### src/rtl/alu_req_scheduler.sv
// alu_req_scheduler: round-robin arbiter that shares one register/ALU
// datapath between two requesters, sequencing each granted operation as
// load A, load B, execute, respond.

module alu_req_scheduler #(
  parameter int WIDTH       = 16,
  parameter int EXEC_CYCLES = 1
) (
  input  logic             clk,
  input  logic             clear_n,
  input  logic [1:0]       req,
  input  logic [2:0]       op0,
  input  logic [WIDTH-1:0] a0,
  input  logic [WIDTH-1:0] b0,
  input  logic [2:0]       op1,
  input  logic [WIDTH-1:0] a1,
  input  logic [WIDTH-1:0] b1,
  output logic [1:0]       ack,
  output logic [WIDTH-1:0] result,
  output logic             busy,
  output logic [2:0]       cs_out,
  output logic [WIDTH-1:0] dp_din,
  output logic             dp_we,
  output logic             dp_w1,
  output logic [2:0]       dp_ms,
  input  logic [WIDTH-1:0] dp_alu
);

  typedef enum logic [2:0] {
    IDLE   = 3'b000,
    LOAD_A = 3'b001,
    LOAD_B = 3'b010,
    EXEC   = 3'b011,
    RESP   = 3'b100
  } state_t;

  // Counter value on the final EXEC cycle, when the ALU output is sampled.
  localparam logic [2:0] EXEC_LAST = 3'(EXEC_CYCLES - 1);

  state_t           r_state;
  state_t           w_nextState;
  logic             r_ptr;
  logic             r_grant;
  logic [2:0]       r_op;
  logic [2:0]       r_cnt;
  logic [WIDTH-1:0] r_a;
  logic [WIDTH-1:0] r_b;
  logic [WIDTH-1:0] r_result;
  logic             w_grant;
  logic             w_execDone;

  assign w_execDone = (r_cnt == EXEC_LAST);

  // Pick the winner: a lone requester wins outright, a tie goes to the pointer.
  always_comb begin
    w_grant = r_ptr;
    case (req)
      2'b01:   w_grant = 1'b0;
      2'b10:   w_grant = 1'b1;
      default: w_grant = r_ptr;
    endcase
  end

  // State register; reset abandons any in-flight operation without an ack.
  always_ff @(posedge clk or negedge clear_n) begin
    if (!clear_n) begin
      r_state <= IDLE;
    end else begin
      r_state <= w_nextState;
    end
  end

  // Next-state decode; unused encodings fall back to IDLE.
  always_comb begin
    w_nextState = IDLE;
    case (r_state)
      IDLE:    w_nextState = (|req) ? LOAD_A : IDLE;
      LOAD_A:  w_nextState = LOAD_B;
      LOAD_B:  w_nextState = EXEC;
      EXEC:    w_nextState = w_execDone ? RESP : EXEC;
      RESP:    w_nextState = IDLE;
      default: w_nextState = IDLE;
    endcase
  end

  // Operand latch at grant, exec counter, result capture and pointer update.
  always_ff @(posedge clk or negedge clear_n) begin
    if (!clear_n) begin
      r_ptr    <= 1'b0;
      r_grant  <= 1'b0;
      r_op     <= 3'b000;
      r_a      <= '0;
      r_b      <= '0;
      r_cnt    <= 3'b000;
      r_result <= '0;
    end else begin
      case (r_state)
        IDLE: begin
          if (|req) begin
            r_grant <= w_grant;
            r_op    <= w_grant ? op1 : op0;
            r_a     <= w_grant ? a1 : a0;
            r_b     <= w_grant ? b1 : b0;
          end
        end
        LOAD_B: begin
          r_cnt <= 3'b000;
        end
        EXEC: begin
          r_cnt <= r_cnt + 3'b001;
          if (w_execDone) begin
            r_result <= dp_alu;
          end
        end
        RESP: begin
          r_ptr <= ~r_grant;
        end
        default: begin
          r_cnt <= 3'b000;
        end
      endcase
    end
  end

  // Datapath controls and ack decoded purely from state and latched registers.
  always_comb begin
    ack    = 2'b00;
    dp_we  = 1'b0;
    dp_w1  = 1'b0;
    dp_ms  = 3'b000;
    dp_din = '0;
    case (r_state)
      LOAD_A: begin
        dp_we  = 1'b1;
        dp_din = r_a;
      end
      LOAD_B: begin
        dp_we  = 1'b1;
        dp_w1  = 1'b1;
        dp_din = r_b;
      end
      EXEC: begin
        dp_ms = r_op;
      end
      RESP: begin
        ack = r_grant ? 2'b10 : 2'b01;
      end
      default: begin
        ack = 2'b00;
      end
    endcase
  end

  assign busy   = (r_state != IDLE);
  assign cs_out = r_state;
  assign result = r_result;

endmodule

### config.mk
export PLATFORM = ihp-sg13g2
export DESIGN_NAME = alu_req_scheduler
export DESIGN_NICKNAME = d
export VERILOG_FILES = /design/src/rtl/alu_req_scheduler.sv
export SDC_FILE = /design/constraint.sdc
export NUM_CORES = 1
export LEC_CHECK = 0
export ABC_AREA = 0
export BUFFER_PORTS_ARGS = -buffer_cell sg13g2_buf_2
export CAP_MARGIN = 20
export CORE_ASPECT_RATIO = 0.75
export CORE_MARGIN = 30
export CORE_UTILIZATION = 40
export DETAILED_ROUTE_END_ITERATION = 7
export GPL_TIMING_DRIVEN = 0
export HOLD_SLACK_MARGIN = 0.08
export PLACE_DENSITY = 0.71
export RECOVER_POWER = 25
export SYNTH_ARGS = -nofsm -noshare
export SYNTH_HDL_FRONTEND = slang
export SYNTH_SLANG_ARGS = --single-unit
### constraint.sdc
create_clock -name clk -period 1.4 [get_ports clk]
set_clock_uncertainty 0.15 [all_clocks]
set_input_delay 0.14 -clock clk [delete_from_list [all_inputs] [get_ports clk]]
set_output_delay 0.14 -clock clk [all_outputs]
set_load 0.01 [all_outputs]
==> run summary, run 1 <==
Vias in the first global route - 3456
Post-synthesis sequential area ratio - 53.0%
Avg Inst Size Synth - 17.6 um2
Final Hold Viols - 0
# DRC - 0
Initial Util - 41.3%
Leakage - 348 nW
Port buffer count - 132
Area Overhead vs Synth - 68.2%
CP delay by family, top - buffers and inverters
Hold crit path type - in -> reg
Die Area - 31400 um2
Synthesized Nets - 400
Num tapcells - 0
CP required - 1.11 ns
Fin nets - 688
Clock buffer count from CTS - 17
Max-slew headroom - 89.9%
# diodes - 0
Post-Synthesis Cells - 310
Die height - 161 um
Non-Filler Instances - 601
Vias - 3363
# H-tree levels - 4
GPL Wtd Cong - 0.574
Top cells by area, synth - dfrbpq_1 53%, a22oi_1 11%, a21oi_2 8.0%
RSZ-0062 raised after global routing - true
Critical Path Most Common Cell - buf_16
Core area - 13200 um2
CP max FO - 8
Buffers and inverters on the worst path - 5
Share of cells above drive strength 1 - 36.1%
Yosys warnings - 1
Synth Cell Area - 5450 um2
Top-area cell type share of the netlist area - 53.0%
Power Dens Cells - 969 nW/um2
Post-synthesis register bit count - 59
CP peak stage delay - 0.20 ns
Detail Route Antenna Nets - 0
Final Cell Area - 9170 um2
Die X - 195 um
Worst-Skew Late Latency - 0.33 ns
Most frequent cell after synthesis - dfrbpq_1
Main synth FF type - dfrbpq_1
Setup Viol. Count Final - 18
Clock tree buffer depth - 2
CTS tree - built
Final clock period utilization by the worst path - 106%
Largest net degree at the start of global routing - 17
Worst EP arrival - 1.19 ns
Max-fanout violation count - 1
Failing checks - fanout limit, setup timing
Wirelength, routed - 18400 um
I/O pin total - 133
Fmax - 675 MHz
Post-route minimum period - 1.48 ns
Maximum vdd drop - 12.6 mV
Detailed Route Iter0 Violations - 211
Clock transition at path regs - 0.03 ns
Post-synth top area cell - dfrbpq_1
Sinks on Clock Net - 59
Detailed Place HPWL - 13200 um
Slew Limit Fails - 0
Status - finished, violations left
Crit-path slowest cell - dfrbpq_2
Site Rows - 26
GRT Util Overall - 7.64%
Root Driver - buf_4
Wire length per cell - 30.6 um
Tightest Pin Transition - 0.254 ns
Placed Instances - 471
MaxCap Viol Count - 0
Initial antenna violation count - 0
Startpoint types - register
1st-pass router iterations - 4
Worst-path cell chain - nor2b_2 -> and2_1 -> buf_8 -> buf_16 -> buf_16 -> a22oi_1 -> inv_1 -> buf_2
First-pass GRT wire length - 26400 um
Post-DP Area - 6860 um2
GRT overflow - 0
Setup tns final - -0.923 ns
Netlist cell types - 28
Via density per instance - 5.60
Post-synth top cells - 59 x dfrbpq_1, 57 x inv_1, 53 x a22oi_1
Fill cells - 613
Crit end category - output pin
Worst Setup Slack, final - -0.0808 ns
DP Worst Slack - -0.159 ns
Type of the worst setup path - reg -> out
flip-flops by register name, indices dropped and copies added, names as in the netlist:
signal	count
r_ptr	1
result	16
r_cnt	3
r_a	16
cs_out	3
r_op	3
r_b	16
r_grant	1
cell families after synthesis:
| family | count (synthesis) | synth area share, % |
|---|---|---|
| compound gates | 95 | 20.7 |
| xor+xnor | 2 | 0.533 |
| buf+inv | 78 | 11.2 |
| flops | 59 | 53.0 |
| mux | 16 | 5.33 |
| simple gates | 60 | 9.25 |
path summary, 6_finish.rpt:
check,cells past startpoint,from,slack [ns],to
min,6,req[0],0.11,r_b[5]
min in group asynchronous,3,clear_n,0.36,result[4]
max,8,cs_out[0],-0.08,dp_din[12]
min reg2reg,2,r_a[10],0.15,r_a[10]
max reg2reg,8,cs_out[0],-0.01,r_b[4]
max in group asynchronous,5,clear_n,0.14,r_a[11]
per-stage QoR:
| step | power, mW | utilization (%) | hold slack (ns) |
|---|---|---|---|
| floorplan | 5.44 | - | 0.0870 |
| finish | 8.88 | 69.4 | 0.108 |
| global placement | 6.57 | 50.3 | 0.136 |
| global route | 9.32 | 69.4 | 0.117 |
| detailed placement | 6.75 | 51.9 | 0.139 |
| CTS | 8.72 | 68.4 | 0.131 |
power breakdown:
part	total (mW)	internal (mW)	switching (mW)
registers	3.71	3.41	0.299
clock network	1.38	0.869	0.507
logic	3.79	2.03	1.77
cell usage in the layout, fill, tap and decap left out, drive strengths merged:
master	synthesis	layout
a21o	2	2
nand2	40	40
nor2b	2	2
or2	2	2
nor3	3	3
inv	58	63
xnor2	1	1
a22oi	53	53
a21oi	38	38
and2	7	7
mux2	16	16
buf	20	216
and3	2	2
nand2b	1	1
nor2	3	3
o21ai	2	2
dlygate4sd2	0	1
dfrbpq	59	59
dlygate4sd3	0	89
xor2	1	1
cell type report:
class / count / area [um2] / share of cell area (%)
inverters: 58 / 318 / 3.46
clock buffers: 17 / 392 / 4.27
flip-flops and latches: 59 / 2900 / 31.6
multi-input cells: 173 / 1960 / 21.4
clock inverters: 5 / 27.2 / 0.297
plain buffers: 20 / 381 / 4.16
repair buffers: 269 / 3200 / 34.9
tightest hold or removal path, stage by stage:
cell and delay, ns:
buf_2 0.06, o21ai_1 0.06, buf_2 0.08, buf_4 0.10, a21oi_1 0.05, a22oi_1 0.06
metal layers:
metal,GRT usage [%],routed length (um)
Metal3,11.7,7620
Metal2,19.3,10200
Metal4,0.408,627
Metal5,0.0766,0
repair_timing:
action	4_1_cts	5_1_grt
endpoints found under the hold margin	54	0
pin swaps	6	12
gates resized for setup	34	19
hold buffers	90	0
setup endpoints to repair	55	46
setup buffers	9	10
Power figures use the tool's default switching activity.
==> inputs of run 2 (changes only) <==
--- a/config.mk
+++ b/config.mk
@@ -9,7 +9,6 @@
 export BUFFER_PORTS_ARGS = -buffer_cell sg13g2_buf_2
 export CAP_MARGIN = 20
 export CORE_ASPECT_RATIO = 0.75
-export CORE_MARGIN = 30
 export CORE_UTILIZATION = 40
 export DETAILED_ROUTE_END_ITERATION = 7
 export GPL_TIMING_DRIVEN = 0
==> run 2 against run 1 <==
  * The flow still finishes with violations (fanout limit, setup timing)
  * Sequential cell count stayed put
  * Largest cell class unchanged
  * Utilization is 0.16 points higher
  * Sequential share of layout area is 0.075 points lower
==> run summary, run 2 (same netlist as run 1, synthesis figures left out) <==
Status - finished, violations left
Failing checks - fanout limit, setup timing
Worst-Skew Late Latency - 0.33 ns
Final Cell Area - 9190 um2
Placed Instances - 470
Root Driver - buf_4
Site Rows - 26
1st-pass router iterations - 4
Post-DP Area - 6850 um2
Initial Util - 41.3%
Worst Setup Slack, final - -0.0672 ns
Wire length per cell - 27.9 um
Area Overhead vs Synth - 68.6%
Crit end category - output pin
CP peak stage delay - 0.20 ns
Final clock period utilization by the worst path - 105%
Hold path start - req[1]
R2R Setup Slk - 0.03 ns
Most frequent cells in the layout - 128 x buf_2, 90 x dlygate4sd3_1, 62 x inv_1
Die height - 136 um
Tightest Pin Transition - 0.259 ns
Initial antenna violation count - 0
Fmax - 682 MHz
Crit-path slowest cell - dfrbpq_2
Detailed Place HPWL - 11200 um
WHS Path Cells - 6
Power Dens Cells - 965 nW/um2
# H-tree levels - 4
Worst EP arrival - 1.18 ns
CTS tree - built
Hold crit path type - in -> reg
Max-fanout violation count - 1
GRT Util Overall - 9.77%
Port buffer count - 132
Non-Filler Instances - 599
Setup Viol. Count Final - 8
# DRC - 0
Most common cell after layout, fill and taps aside - buf_2
Slew Limit Fails - 0
MaxCap Viol Count - 0
Detailed Route Iter0 Violations - 229
Clock transition at path regs - 0.03 ns
Share of cells above drive strength 1 - 36.1%
First-pass GRT wire length - 24600 um
Die Area - 23100 um2
Core area - 13200 um2
R2r endpoint - result[11]
Vias - 3319
R2r startpoint - cs_out[1]
CP max FO - 8
Max-slew headroom - 89.7%
Worst-path cell chain - buf_2 -> nor3_2 -> buf_8 -> buf_16 -> buf_16 -> a22oi_1 -> inv_1 -> buf_2
Clock buffer count from CTS - 17
I/O pin total - 133
Hold Path End - r_b[5]
Die X - 170 um
Post-route minimum period - 1.47 ns
Final Hold Viols - 0
Maximum vdd drop - 9.32 mV
Startpoint types - register
Largest net degree at the start of global routing - 17
CP required - 1.11 ns
Via density per instance - 5.54
RSZ-0062 raised after global routing - true
Leakage - 351 nW
Worst Reg2Reg Path Length in Cells - 9
Num tapcells - 0
Vias in the first global route - 3442
Clock tree buffer depth - 2
Detail Route Antenna Nets - 0
# diodes - 0
Fin nets - 686
Sinks on Clock Net - 59
GRT overflow - 0
Type of the worst setup path - reg -> out
Wirelength, routed - 16700 um
GPL Wtd Cong - 0.570
-- run 2: final cells by class --
| cell class | count | area (um2) |
|---|---|---|
| buffer | 20 | 379 |
| timing repair buffer | 267 | 3220 |
| clock inverter | 5 | 27.2 |
| fill | 598 | 4020 |
| multi-input combinational | 173 | 1960 |
| sequential | 59 | 2900 |
| inverter | 58 | 318 |
| clock buffer | 17 | 392 |
-- run 2: worst max-delay path by stage --
stage / depth (start not counted) / to / from / slack [ns]
finish: 8 / dp_din[9] / cs_out[0] / -0.07
global route: 8 / dp_din[10] / cs_out[0] / -0.14
CTS: 8 / dp_din[12] / cs_out[0] / -0.08
detailed placement: 8 / r_a[11] / req[1] / -0.17
global placement: 6 / dp_din[8] / cs_out[1] / -0.002
floorplan: 6 / dp_din[6] / cs_out[0] / 0.29
-- run 2: worst max-delay path: cells and delay by family, from the launching register on --
kind            cells  cell delay, ns
simple gates        1            0.11
compound gates      1            0.06
buf+inv             6            0.48
flops               1            0.20
-- run 2: what timing repair did --
action                                  4_1_cts  5_1_grt
gates resized for setup                      35       21
pin swaps                                    17        8
endpoints found under the hold margin        52        0
setup buffers                                 9       11
endpoints found under the setup margin       53       65
hold buffers                                 90        0
-- run 2: power by group --
part	internal, mW	switching [mW]
registers	3.41	0.292
logic	2.05	1.74
clock network	0.870	0.506
-- run 2: stage by stage --
stage	setup WS, ns	TNS, ns	power [mW]	util, %	hold WS (ns)
floorplan	0.288	0	5.44	-	0.0870
detailed placement	-0.166	-4.55	6.67	51.9	0.139
CTS	-0.0793	-0.578	8.76	68.9	0.142
finish	-0.0672	-0.389	8.87	69.6	0.119
global route	-0.139	-1.89	9.32	69.6	0.115
global placement	-0.00154	-0.00154	6.50	50.3	0.135
-- run 2: layer usage --
metal	track usage, %	vias up	wire, um
Metal1	-	1675	-
Metal2	25.3	1542	9050
Metal3	14.5	102	6740
Metal4	0.673	0	920
Metal5	0	-	0
